===== src/rtl/sc_fetch_unit.sv =====
// PC register, next-PC select and instruction-fetch sequencer (IDLE -> REQ -> EXEC loop).
// Latency: >= 2 cycles per instruction; first commit no earlier than the 3rd cycle after reset.
// Backpressure: imem_ack stalls REQ (bounded by TIMEOUT), hold stalls EXEC indefinitely.
module sc_fetch_unit #(
    parameter logic [31:0] RESET_PC = 32'h0000_0000,
    parameter int          TIMEOUT  = 8
) (
    input  logic        clock,
    input  logic        reset,
    output logic        imem_req,
    output logic [31:0] imem_addr,
    input  logic        imem_ack,
    input  logic [31:0] imem_rdata,
    input  logic [1:0]  pcsource,
    input  logic [31:0] br_offset,
    input  logic [31:0] jr_target,
    input  logic        hold,
    output logic [31:0] pc,
    output logic [31:0] pc4,
    output logic [31:0] inst,
    output logic        inst_valid,
    output logic        fetch_err
);

    typedef enum logic [1:0] {
        S_IDLE = 2'd0,
        S_REQ  = 2'd1,
        S_EXEC = 2'd2,
        S_ERR  = 2'd3
    } state_t;

    localparam logic [7:0] CNT_LAST = 8'(TIMEOUT - 1);

    state_t      state_q, state_d;
    logic [31:0] pc_q, pc_d;
    logic [31:0] inst_q, inst_d;
    logic [7:0]  cnt_q, cnt_d;
    logic        imem_req_q, imem_req_d;
    logic        inst_valid_q, inst_valid_d;
    logic        fetch_err_q, fetch_err_d;
    logic [31:0] pc4_w;
    logic [31:0] npc;

    assign pc4_w = pc_q + 32'd4;

    always_comb begin
        npc = pc4_w;
        case (pcsource)
            2'd0: npc = pc4_w;
            2'd1: npc = pc4_w + (br_offset << 2);
            2'd2: npc = jr_target;
            2'd3: npc = {pc4_w[31:28], inst_q[25:0], 2'b00};
            default: npc = pc4_w;
        endcase
    end

    always_comb begin
        state_d = state_q;
        pc_d    = pc_q;
        inst_d  = inst_q;
        cnt_d   = cnt_q;
        case (state_q)
            S_IDLE: begin
                state_d = S_REQ;
                cnt_d   = 8'd0;
            end
            S_REQ: begin
                // A same-cycle ack takes priority over the timeout firing.
                if (imem_ack) begin
                    inst_d  = imem_rdata;
                    cnt_d   = 8'd0;
                    state_d = S_EXEC;
                end else if (cnt_q == CNT_LAST) begin
                    state_d = S_ERR;
                end else begin
                    cnt_d = cnt_q + 8'd1;
                end
            end
            S_EXEC: begin
                if (!hold) begin
                    if (npc[1:0] != 2'b00) begin
                        state_d = S_ERR;
                    end else begin
                        pc_d    = npc;
                        state_d = S_REQ;
                    end
                end
            end
            S_ERR: begin
                state_d = S_ERR;
            end
            default: state_d = S_ERR;
        endcase

        // Outputs are registered, so they are decoded from the state being entered.
        imem_req_d   = (state_d == S_REQ);
        inst_valid_d = (state_d == S_EXEC);
        fetch_err_d  = (state_d == S_ERR);
    end

    always_ff @(posedge clock) begin
        if (reset) begin
            state_q      <= S_IDLE;
            pc_q         <= RESET_PC;
            inst_q       <= 32'd0;
            cnt_q        <= 8'd0;
            imem_req_q   <= 1'b0;
            inst_valid_q <= 1'b0;
            fetch_err_q  <= 1'b0;
        end else begin
            state_q      <= state_d;
            pc_q         <= pc_d;
            inst_q       <= inst_d;
            cnt_q        <= cnt_d;
            imem_req_q   <= imem_req_d;
            inst_valid_q <= inst_valid_d;
            fetch_err_q  <= fetch_err_d;
        end
    end

    assign imem_req   = imem_req_q;
    assign imem_addr  = pc_q;
    assign pc         = pc_q;
    assign pc4        = pc4_w;
    assign inst       = inst_q;
    assign inst_valid = inst_valid_q;
    assign fetch_err  = fetch_err_q;

endmodule


===== config.mk =====
export PLATFORM = asap7
export DESIGN_NAME = sc_fetch_unit
export DESIGN_NICKNAME = d
export VERILOG_FILES = /design/src/rtl/sc_fetch_unit.sv
export SDC_FILE = /design/constraint.sdc
export NUM_CORES = 1
export LEC_CHECK = 0
export ABC_AREA = 1
export BUFFER_PORTS_ARGS = -buffer_cell BUFx2_ASAP7_75t_R
export CAP_MARGIN = 20
export CELL_PAD_IN_SITES_DETAIL_PLACEMENT = 2
export CELL_PAD_IN_SITES_GLOBAL_PLACEMENT = 2
export CORE_MARGIN = 1.5
export CORE_UTILIZATION = 36
export CORNER = BC
export DETAILED_ROUTE_END_ITERATION = 10
export PLACE_DENSITY_LB_ADDON = 0.25
export SYNTH_ARGS = -nofsm -noshare
export SYNTH_HDL_FRONTEND = slang
export SYNTH_SLANG_ARGS = --single-unit

===== constraint.sdc =====
# times in ps, capacitances in fF
create_clock -name clock -period 540 [get_ports clock]
set_input_delay 162 -clock clock [delete_from_list [all_inputs] [get_ports clock]]
set_output_delay 162 -clock clock [all_outputs]
set_load 0.5 [all_outputs]

==> results of run 1 <==
[cells in the final DEF (no fill, tap or decap), drive strengths merged, types with 10 or more instances in the layout]
cell type and count:
AND3 27, OA21 85, AOI22 14, AOI21 78, XOR2 32, AND2 23
NAND2 130, AOI211 12, NAND3 12, AOI221 10, OA211 16, DFFHQN 77
OAI21 83, BUF 250, INV 221, NOR2 132, AO21 54, NOR3 14
[Yosys cell counts (22+ instances only)]
library cell | n | area share [%]
NAND2x1_ASAP7_75t_R | 110 | 8.0
NOR2x1_ASAP7_75t_R | 112 | 8.2
OA21x2_ASAP7_75t_R | 85 | 7.2
XOR2x2_ASAP7_75t_R | 32 | 4.3
BUFx2_ASAP7_75t_R | 65 | 3.9
OAI21x1_ASAP7_75t_R | 83 | 8.1
DFFHQNx1_ASAP7_75t_R | 77 | 19
AND3x1_ASAP7_75t_R | 27 | 2.0
AO21x1_ASAP7_75t_R | 54 | 3.9
AND2x2_ASAP7_75t_R | 22 | 1.6
AOI21x1_ASAP7_75t_R | 78 | 7.6
INVx1_ASAP7_75t_R | 210 | 7.6
[layer usage]
layer	vias to the layer above	routed length, um	part of all wire [%]
M2	5489	1520	41
M1	3919	-	-
M4	165	317	8.5
M5	0	137	3.7
M3	424	1760	47
M6	0	0	0
M7	-	0	0
[power breakdown]
part / internal, mW / leakage, nW / switching (mW)
clock network: 0.0990 / 1.82 / 0.0805
registers: 0.231 / 12.6 / 0.00810
logic: 0.0887 / 73.2 / 0.120
[worst max-delay path: stages, from the launching register on]
cell,delay [ps]
DFFHQNx1_ASAP7_75t_R,61
NOR2x2_ASAP7_75t_R,29
NAND2x2_ASAP7_75t_R,24
NOR2x2_ASAP7_75t_R,15
NAND2x2_ASAP7_75t_R,27
NOR3x2_ASAP7_75t_R,25
NAND2x1_ASAP7_75t_R,24
XOR2x2_ASAP7_75t_R,33
BUFx2_ASAP7_75t_R,15
[registers in the layout (all words and copies together) (netlist names)]
name and flops:
imem_addr 32, inst 32, cnt_q 8, state_q 2, fetch_err 1, imem_req 1
inst_valid 1
[area by class of cell]
| cell class | count | share of cell area [%] |
|---|---|---|
| multi-input combinational | 748 | 59.8 |
| timing repair buffer | 236 | 12.5 |
| clock inverter | 1 | 0.0527 |
| tap | 134 | 2.83 |
| inverter | 220 | 7.06 |
| clock buffer | 14 | 1.49 |
| sequential | 77 | 16.2 |
[per-stage QoR]
step	cell area, um^2	hold slack [ps]	setup slack [ps]
6_report	138	41.0	65.8
5_1_grt	138	43.1	52.5
4_1_cts	138	41.6	67.5
3_5_place_dp	136	41.0	117
3_3_place_gp	136	40.7	119
2_1_floorplan	120	39.5	156
[final timing paths]
check / startpoint / endpoint / cells after the start
max: imem_addr[2] / pc4[31] / 8
min: cnt_q[1] / cnt_q[1] / 1
max reg2reg: imem_addr[2] / imem_addr[28] / 17
min reg2reg: cnt_q[1] / cnt_q[1] / 1
[kinds of logic (layout without fill, tap and decap cells)]
group | after synthesis | count (layout) | synth area share (%)
xor+xnor | 34 | 34 | 4.54
flops | 77 | 77 | 18.7
fa+ha+maj | 4 | 4 | 0.497
compound gates | 365 | 365 | 35.0
buf+inv | 290 | 471 | 12.4
simple gates | 345 | 345 | 28.8
==> impl_summary.md, run 1 <==
Drt
The detailed router's first-iteration violation count is roughly 110. The average wire per standard cell is 2.61 um. In the routed layout, each cell is associated on average with a via count of 6.99.

For this run, the detailed router's first-pass iteration total came to 4. The detail route stage leaves a number of antenna-violating nets equal to 0. The detailed-route wire length is 3730 um. The via total after detailed routing is approximately 10000. For this run, design rule violations remaining after detail routing come to 0.

Clocking
The clock latency on the worst-skew pair is about 49 ps. The number of setup buffers added after CTS is 0. The number of resized instances in the post-cts repair step is 0.

CTS built an H-tree with a depth of 3. The number of buffers added to fix hold violations after cts is 0. The clock transition at the registers of the reported paths is 19 ps. TritonCTS built the clock tree. The maximum clock insertion buffer count is 2. CTS placed an instance of BUFx4_ASAP7_75t_R at the clock tree root.

Counting every sink on the clock net gives 77. The TritonCTS buffer count is 9.

Cells and area
From synthesis to final layout, the design area changed by 15.1%. The sequential cell area in the final layout is 22.5 um^2. The share of the core filled with cells is 41.9%. The area of the multi-input gates is 82.8 um^2. The share of final-layout standard cells stronger than drive strength 1 is roughly 36%. The finished layout holds 1430 standard cells, fillers aside. The repair_antennas step left the layout with diodes totalling 0. For this run, the post-layout net count is 1395. The filler cells instantiated in the layout total 2316.

Global route
The number of global-route vias before repair is around 10000. The highest-utilization routing layer at the global route stage is M2. The global-route track usage on M3 is 19.8%. The global-route M2 utilization is 22.0%. The maximum number of pins on one net before global-route repair is 38.

The total overflow left after global routing is 0. In the global route stage, M4 resource usage came out at 3.88%. The first global-routing pass estimated 5630 um of wire. The overall routing resource usage is 9.90%.

Worst setup path
The worst path required time is roughly 380 ps. The kind of start point of the critical path is a flip-flop. The register-to-register path setup slack is approximately 160 ps. The worst setup path is of the reg -> out kind. The worst setup path is captured at an output pin. The arrival time of the worst setup path is 312 ps. Along the worst path, the maximum fanout reaches 9.

STA
After layout, the worst path uses 87.8% of the clock period. Setup repair after global routing left no endpoint under its margin. The setup clock skew after layout is 3.16 ps. The number of hold violations in the final report came to 0.

The minimum clock period after layout is 474 ps. The fmax is between 2 and 2.5 GHz. Setup violations remaining at the end of the flow were counted as 0. The actual transition at the worst max-transition pin is 174 ps. The worst pin sits at a relative slew slack of 45.6%.

The number of pins with negative max-slew slack in the final report is 0. After routing, the total negative slack on setup checks comes to 0 ps.

Synth
For this run, the leading register cell type out of synthesis is DFFHQNx1_ASAP7_75t_R. Counting every instance in the synthesized netlist gives 1115. The per-instance average area after synthesis is 0.108 um^2. The proportion of synthesized flip-flops having asynchronous set or reset is 0%.

The count of state elements after synthesis is 77. The count of warnings emitted by yosys is 1. In this run the cell area of the synthesized design comes to 120 um^2. Of the synthesized area, sequential elements account for 18.7%. The number of distinct library cell variants in the gate-level netlist after synthesis is 36. The total nets after synthesis is between 1000 and 1500.

Power and ir drop
The standby leakage power is 87.6 nW. Across the VDD grid, the largest voltage drop is approximately 0.0016 V. In this run the power density over the cells is 4540 nW/um^2. The overall power is 0.627 mW.

Outcome
The flow ran to the end, and the final reports show no timing, DRC or antenna violations.

Place
The number of input and output port buffers inserted is 230. Detailed placement ended at an HPWL of between 3000 and 4000 um. The final weighted congestion of routability-driven global placement is ~0.56. After detailed placement, the design holds a cell count of 1415.

Floorplanning
The die is 21.3 um wide. The floorplan has 67 rows. The vertical die dimension is about 21 um.

The standard cell core area is 330 um^2. Once the floorplan was initialized, standard cells occupied 36.4% of the core. The floorplan step defined a die boundary enclosing between 400 and 500 um^2. The I/O pin total is around 230.

Worst hold path
The type of the most critical hold path is reg -> reg.

Run
Max-cap violations in this run came to 0.
Power figures use the tool's default switching activity.
==> run 2, diff against run 1 <==
- ABC_AREA: 1 -> 0
==> impl_summary.md, run 2 <==
Worst hold path
The path class of the tightest hold or removal check is reg -> reg.

Global route
The first global-routing pass estimated 5830 um of wire. Summed over all layers, the global routing overflow is 0. Entering global routing, the biggest net connects 66 pins. For this run, the total global-route usage over all layers was measured as between 10 and 15%. The number of global-route vias before repair came to between 10000 and 15000.

Clocking
The clock net in this run drives a total of 77 sinks. The H-tree depth reported by CTS is 3. The TritonCTS buffer count is 9.

The post-CTS repair timing setup buffer count is 0. After clock tree synthesis, the repair step resized 0 gates. The clock reaches the later pin of the worst-skew pair after 53 ps. The number of buffers added to fix hold violations after cts is 0. After clock tree synthesis, the clock-pin slew on the worst setup and hold paths is 25 ps. The cell sitting at the root of the clock tree is a BUFx4_ASAP7_75t_R. The clock passes through at most 2 buffers.

The TritonCTS clock tree is done.

STA
Based on the critical path, the design can be clocked at up to about 1.9 GHz. The minimum clock period after layout is around 530 ps. In the finished design, the share of the clock period the worst path needs comes to between 90% and 100%.

For the final routed database, the setup TNS stands at 0 ps. The number of pins with negative max-slew slack in the final report was 0. Setup repair after global routing left no endpoint under its margin. The number of hold violations in the final report came to 0. Across all hold checks on the routed design, the worst slack comes to roughly 44 ps.

In this run the tightest slew margin relative to its limit is 23.8%. Across the routed clock network, the largest skew measured is approximately 6.3 ps. For the pin with the worst max-slew slack, the measured transition is ~240 ps. The setup-violating endpoint count in the final report is 0.

Synth
For this run, asynchronously set or reset flops after synthesis account for 0%. The number of distinct library cell variants in the gate-level netlist after synthesis is 46. In the synthesized netlist the dominant register cell turns out to be DFFHQNx1_ASAP7_75t_R.

After synthesis the cells add up to approximately 120 um^2. The most numerous cell in the Yosys netlist is INVx1_ASAP7_75t_R. For this run, the number of Yosys warnings is 1. Ranked by total cell area, the synthesized netlist is headed by DFFHQNx1_ASAP7_75t_R 19%, XNOR2x2_ASAP7_75t_R 7.7%, AO21x1_ASAP7_75t_R 6.3%, OA211x2_ASAP7_75t_R 6.1%, NAND2x1_ASAP7_75t_R 5.9%.

Counting every instance in the synthesized netlist gives approximately 1000. Counting flops and latches in the post-synthesis netlist gives 77. Summed over all instances, the cell type with the most area after synthesis is DFFHQNx1_ASAP7_75t_R.

The total nets after synthesis is 1140. The top cell type by area accounts for 18.8% of the synthesized area. The per-instance average area after synthesis is approximately 0.11 um^2.

Counting instances in the post-synthesis netlist gives the leading cell types as 114 x INVx1_ASAP7_75t_R, 90 x BUFx2_ASAP7_75t_R, 86 x AO21x1_ASAP7_75t_R. The register area share after synthesis is 18.8%.

Power and ir drop
Summing internal, switching and leakage power gives 0.619 mW. The standby leakage power is 92.8 nW. The maximum resistive drop on vdd is 0.00126 V. The clock network burns 27.6% of the power. The power per unit of standard cell area is ~4500 nW/um^2. The total internal power is 0.395 mW. The sequential share of power is between 30% and 40%. The part of the power in combinational logic is 33.4%. The power dissipated by switching net loads is 0.225 mW. The proportion of total power due to net switching is a little over a third.

Floorplanning
Row generation in the floorplan step produced 66 rows. The width of the chip is 21.2 um. The floorplan step defined a die boundary enclosing around 450 um^2. The effective utilization at floorplan is 36.9%.

The standard cell core area is 323 um^2. The vertical die dimension is 21.2 um. The I/O pin total is 233.

Drt
Summed over all layers, the routed wires come to 3940 um. The first detailed-routing pass took 3 iterations. In this run the remaining antenna-violating nets after routing total 0.

Using the TritonRoute via totals, the vias-per-cell ratio works out to about 7.8. The DRC violation count after routing is 0. The average wire per standard cell is between 2 and 3 um. The total routed wire length on the M2 layer is 1530 um. In this run, the number of DRC markers left after iteration 0 of detailed routing was 151. The M4 layer wire length in the routed design is 378 um. The via total after detailed routing is 10319.

The routed design uses about 1900 um of M3 wire.

Cells and area
The final net count is 1296. Cells with a size suffix above 1 make up 48.3% of the layout. The library cell used most frequently in the layout, excluding fill and tap cells, is BUFx2_ASAP7_75t_R. Once layout is done, the placed cells without fillers occupy 136 um^2. Relative to the synthesized area, the layout overhead comes to 14.4%. The sequential cell area in the final layout is between 20 and 25 um^2. The number of antenna diodes in the final layout is 0. The number of fillers in the final layout is 2139.

The area of the multi-input gates is 84.0 um^2. In the layout the commonest cells are 230 x BUFx2_ASAP7_75t_R, 114 x INVx1_ASAP7_75t_R, 86 x AO21x1_ASAP7_75t_R.

Place
The cell area after placement is ~130 um^2. The final weighted congestion of routability-driven global placement is 0.564. The number of input and output port buffers inserted is between 200 and 250. After legalization and detailed placement, the total HPWL measured 3100 um.

Worst setup path
The critical path is of the reg -> out type. The largest driver fanout on the critical path is 15. STA classifies the critical path endpoint as an output pin. The arrival time of the worst setup path is 365 ps. The kind of start point of the critical path is a flip-flop. The register-to-register path setup slack is 137 ps. For the worst setup path, the data required time is 378 ps.

Outcome
The flow ran to the end, and the final reports show no timing, DRC or antenna violations.

Run
The count of max-cap constraint violations is 0.
[run 2: changes by cell type in the layout (fill, tap and decap cells not counted), sizes merged, moves of 38 or more]
cell   change
NOR2      -92
OA211     +46
OR3       +45
OAI21     -69
NAND2     -49
AOI21     -61
INV      -105
AND2      +43
OA21      -38
XNOR2     +58
[run 2: layout make-up]
class,instances,area share [%]
Clock buffer,9,0.674
Clock inverter,7,1.45
Inverter,114,3.66
Multi-Input combinational cell,746,61.6
Sequential cell,77,16.5
Tap cell,132,2.82
Timing Repair Buffer,245,13.3
[run 2: stage by stage]
step                utilization, %  setup slack [ps]  instances
global placement              41.2              35.4       1314
finish                        42.2              13.1       1330
floorplan                        -              77.0       1037
global route                  42.2              2.19       1330
CTS                           42.1              8.99       1330
detailed placement            41.2              33.7       1314
[run 2: final timing paths]
kind | cells past startpoint | endpoint | startpoint
worst max-delay path | 8 | pc4[31] | imem_addr[4]
worst min-delay path | 1 | imem_addr[17] | imem_addr[17]
worst min register to register | 1 | imem_addr[17] | imem_addr[17]
worst max register to register | 13 | imem_addr[27] | imem_addr[6]
[run 2: critical path, cell delays in order, from the launching register on]
cell and delay, ps:
DFFHQNx2_ASAP7_75t_R 60, OR4x1_ASAP7_75t_R 38, OR3x2_ASAP7_75t_R 43, OR3x1_ASAP7_75t_R 37, OR3x1_ASAP7_75t_R 36, OR3x1_ASAP7_75t_R 31, OR2x2_ASAP7_75t_R 21, XNOR2x2_ASAP7_75t_R 24
BUFx2_ASAP7_75t_R 15
[run 2: power groups by stage]
stage / sequential, mW / combinational [mW] / clock (mW)
final: 0.241 / 0.207 / 0.171
after global routing: 0.242 / 0.217 / 0.179
after CTS: 0.241 / 0.207 / 0.173
after detailed placement: 0.250 / 0.207 / 0
after global placement: 0.250 / 0.205 / 0
after floorplan: 0.246 / 0.157 / 0
[run 2: cell families (layout without fill, tap and decap cells)]
| group | count (synthesis) | count (layout) | synth area share (%) |
|---|---|---|---|
| xor gates and xnor gates | 80 | 80 | 10.8 |
| adders and majority gates | 14 | 14 | 1.60 |
| buffers and inverters | 214 | 375 | 10.7 |
| DFF | 77 | 77 | 18.8 |
| and+or+nand+nor | 337 | 337 | 26.0 |
| AOI/OAI and AO/OA | 315 | 315 | 32.0 |
[run 2: layer usage]
layer  global-route usage [%]  part of all wire (%)  vias to the layer above
M6                          0                     0                        0
M5                       2.88                   4.5                        4
M7                          0                     0                        -
M2                       21.9                    39                     5768
M4                       4.43                   9.6                      148
M1                          -                     -                     3890
M3                       20.5                    47                      509
==> run 3, diff against run 2 <==
- CELL_PAD_IN_SITES_DETAIL_PLACEMENT: 2 -> 1
- CORE_MARGIN: 1.5 -> not set
==> impl_summary.md, run 3 (same netlist as run 2, synthesis figures left out) <==
Clocking
For the worst-skew pair, the clock arrives at the later sink with an insertion delay of between 50 and 60 ps. The clock sink count is 77. TritonCTS built the clock tree. After clock tree synthesis, the clock-pin slew on the worst setup and hold paths is 24 ps. Clock tree synthesis inserted a total of 9 buffers.

The maximum clock insertion buffer count is 2. The clock root buffer is BUFx4_ASAP7_75t_R. The number of buffers added to fix hold violations after cts is 0. The clock tree synthesis step divided the H-tree into 3 levels.

Floorplanning
The width of the chip is between 20 and 25 um. The full die area is 408 um^2. During I/O placement, the number of pins put on the boundary was 233. In this run the core area contains 67 standard-cell rows. The core region is 328 um^2. The vertical die dimension is 20.2 um. Once the floorplan was initialized, standard cells occupied a little over a third of the core.

Drt
The detailed router's first-iteration violation count is 208. Dividing the detail-routed wire length by the instance count gives 2.73 um. The detail route stage leaves a number of antenna-violating nets equal to 0.

For this run, the detailed router's first-pass iteration total came to 4. Routed signal wires occupy layers up through M5. The detailed-route wire length is 3640 um. In the detailed route, the total length drawn on M3 is 1660 um. The via total after detailed routing is 10168.

Wire segments on M4 add up to 331 um in the final route. The DRC violation count after routing is 0. After detailed routing, the wire length on M2 is approximately 1500 um.

The number of vias per cell is 7.63.

Power and ir drop
The clock network accounts for 29.4% of the total power. The proportion of total power due to net switching is 34.4%. The standby leakage power is slightly above 90 nW. Combinational logic is responsible for 32.4% of the overall power.

For this design the total switching power over the nets is approximately 0.22 mW. The total internal power is 0.414 mW. The maximum resistive drop on vdd is 0.00139 V. Of the total power, registers draw 38.2%. Power spread over the standard cell area amounts to about 4600 nW/um^2.

STA
The setup clock skew after layout is between 5 and 6 ps. The worst slew margin relative to its limit is around two fifths. The fmax is around 1.9 GHz.

The number of hold violations in the final report came to 0. After layout, the worst path uses a little over nine tenths of the clock period. The final total negative setup slack is 0 ps. The minimum hold slack is 44.3 ps.

At the pin with the least slew margin, the transition time is around 190 ps. The clock period could shrink to 529 ps. Setup violations remaining at the end of the flow were counted as 0. Setup repair after global routing left no endpoint under its margin.

The number of pins with negative max-slew slack in the final report is 0.

Place
Routability-driven placement finished with a final weighted congestion of 0.575. The HPWL after detailed placement is 2840 um. The count of buffers added on input and output ports is 230.

The cell area after placement is approximately 130 um^2.

Worst setup path
The worst path required time is approximately 380 ps. The worst setup path is launched from a flip-flop. The logic depth of the worst register-to-register path is 13. The setup check on the worst reg-to-reg path leaves a slack of 137 ps.

The arrival time of the worst setup path is 367 ps. The setup path with the least slack is of type reg -> out. The sort of element at the end of the critical path is an output pin. Along the worst path, the maximum fanout reaches 15.

Cells and area
The top cell types in the final layout, fill and taps aside, are 230 x BUFx2_ASAP7_75t_R, 114 x INVx1_ASAP7_75t_R, 86 x AO21x1_ASAP7_75t_R. The layout overhead on the synthesized area is 14.2%. The diode insertion count for antenna repair is 0.

The area of all placed cells without fillers is roughly 140 um^2. The sequential cell area in the final layout is 22.5 um^2. Summing all multi-input logic gate instances after layout gives 84.0 um^2. Of the cells placed in the final design, the portion with a size suffix greater than 1 is 48.5%.

The most common cell after layout, fill and taps aside is BUFx2_ASAP7_75t_R. In the final design database the tool counted roughly 1300 nets. The filler cells instantiated in the layout total 2210.

Run
The tool flagged a number of max-cap violations equal to 0.

Outcome
The flow ran to the end, and the final reports show no timing, DRC or antenna violations.

Global route
The maximum number of pins on one net before global-route repair is 53. Summed over all layers, the global routing overflow is 0. The overall routing resource usage is 10.5%. The first global-routing pass estimated 5370 um of wire.

The number of global-route vias before repair is approximately 9600.

Worst hold path
Counting instances, the worst hold path has a depth of 1. The tightest min-delay check is of the reg -> reg type.
run 3: what timing repair did:
item                                    CTS  global route
endpoints found under the setup margin    0             1
setup buffers                             0             2
endpoints found under the hold margin     0             0
resized for setup                         0             3
run 3: routing by layer:
layer	vias up	global-route usage, %
M7	-	0
M6	0	0
M5	0	2.79
M4	141	3.78
M3	512	20.3
M2	5619	24.3
M1	3896	-
run 3: per-stage QoR:
step           power [mW]  instances  utilization, %  setup WS, ps
2_1_floorplan       0.404       1037               -          77.0
3_3_place_gp        0.454       1315            40.6          35.8
3_5_place_dp        0.455       1315            40.6          34.6
4_1_cts             0.633       1331            41.4          4.38
5_1_grt             0.650       1333            41.5         0.302
6_report            0.632       1333            41.5          11.1
run 3: path summary, 6_finish.rpt:
check	from	end
max	imem_addr[4]	pc4[31]
min	imem_addr[17]	imem_addr[17]
max reg2reg	imem_addr[6]	imem_addr[27]
min reg2reg	imem_addr[17]	imem_addr[17]
run 3: worst max-delay path, cell delays in order, from the launching register on:
cell	delay [ps]
DFFHQNx2_ASAP7_75t_R	60
OR4x1_ASAP7_75t_R	39
OR3x2_ASAP7_75t_R	44
OR3x1_ASAP7_75t_R	37
OR3x1_ASAP7_75t_R	36
OR3x1_ASAP7_75t_R	31
OR2x2_ASAP7_75t_R	21
XNOR2x2_ASAP7_75t_R	24
BUFx2_ASAP7_75t_R	15
run 3: area by class of cell:
cell class	instances	share of cell area, %
Tap cell	134	2.87
Multi-Input combinational cell	746	61.7
Clock buffer	10	0.996
Timing Repair Buffer	246	13.3
Inverter	114	3.66
Sequential cell	77	16.5
Clock inverter	6	0.878
run 3: power by group through the flow:
stage          Combinational, mW  Clock (mW)  Sequential (mW)
2_1_floorplan              0.157           0            0.246
3_3_place_gp               0.205           0            0.250
3_5_place_dp               0.205           0            0.250
4_1_cts                    0.206       0.187            0.241
5_1_grt                    0.214       0.193            0.242
6_report                   0.205       0.186            0.241
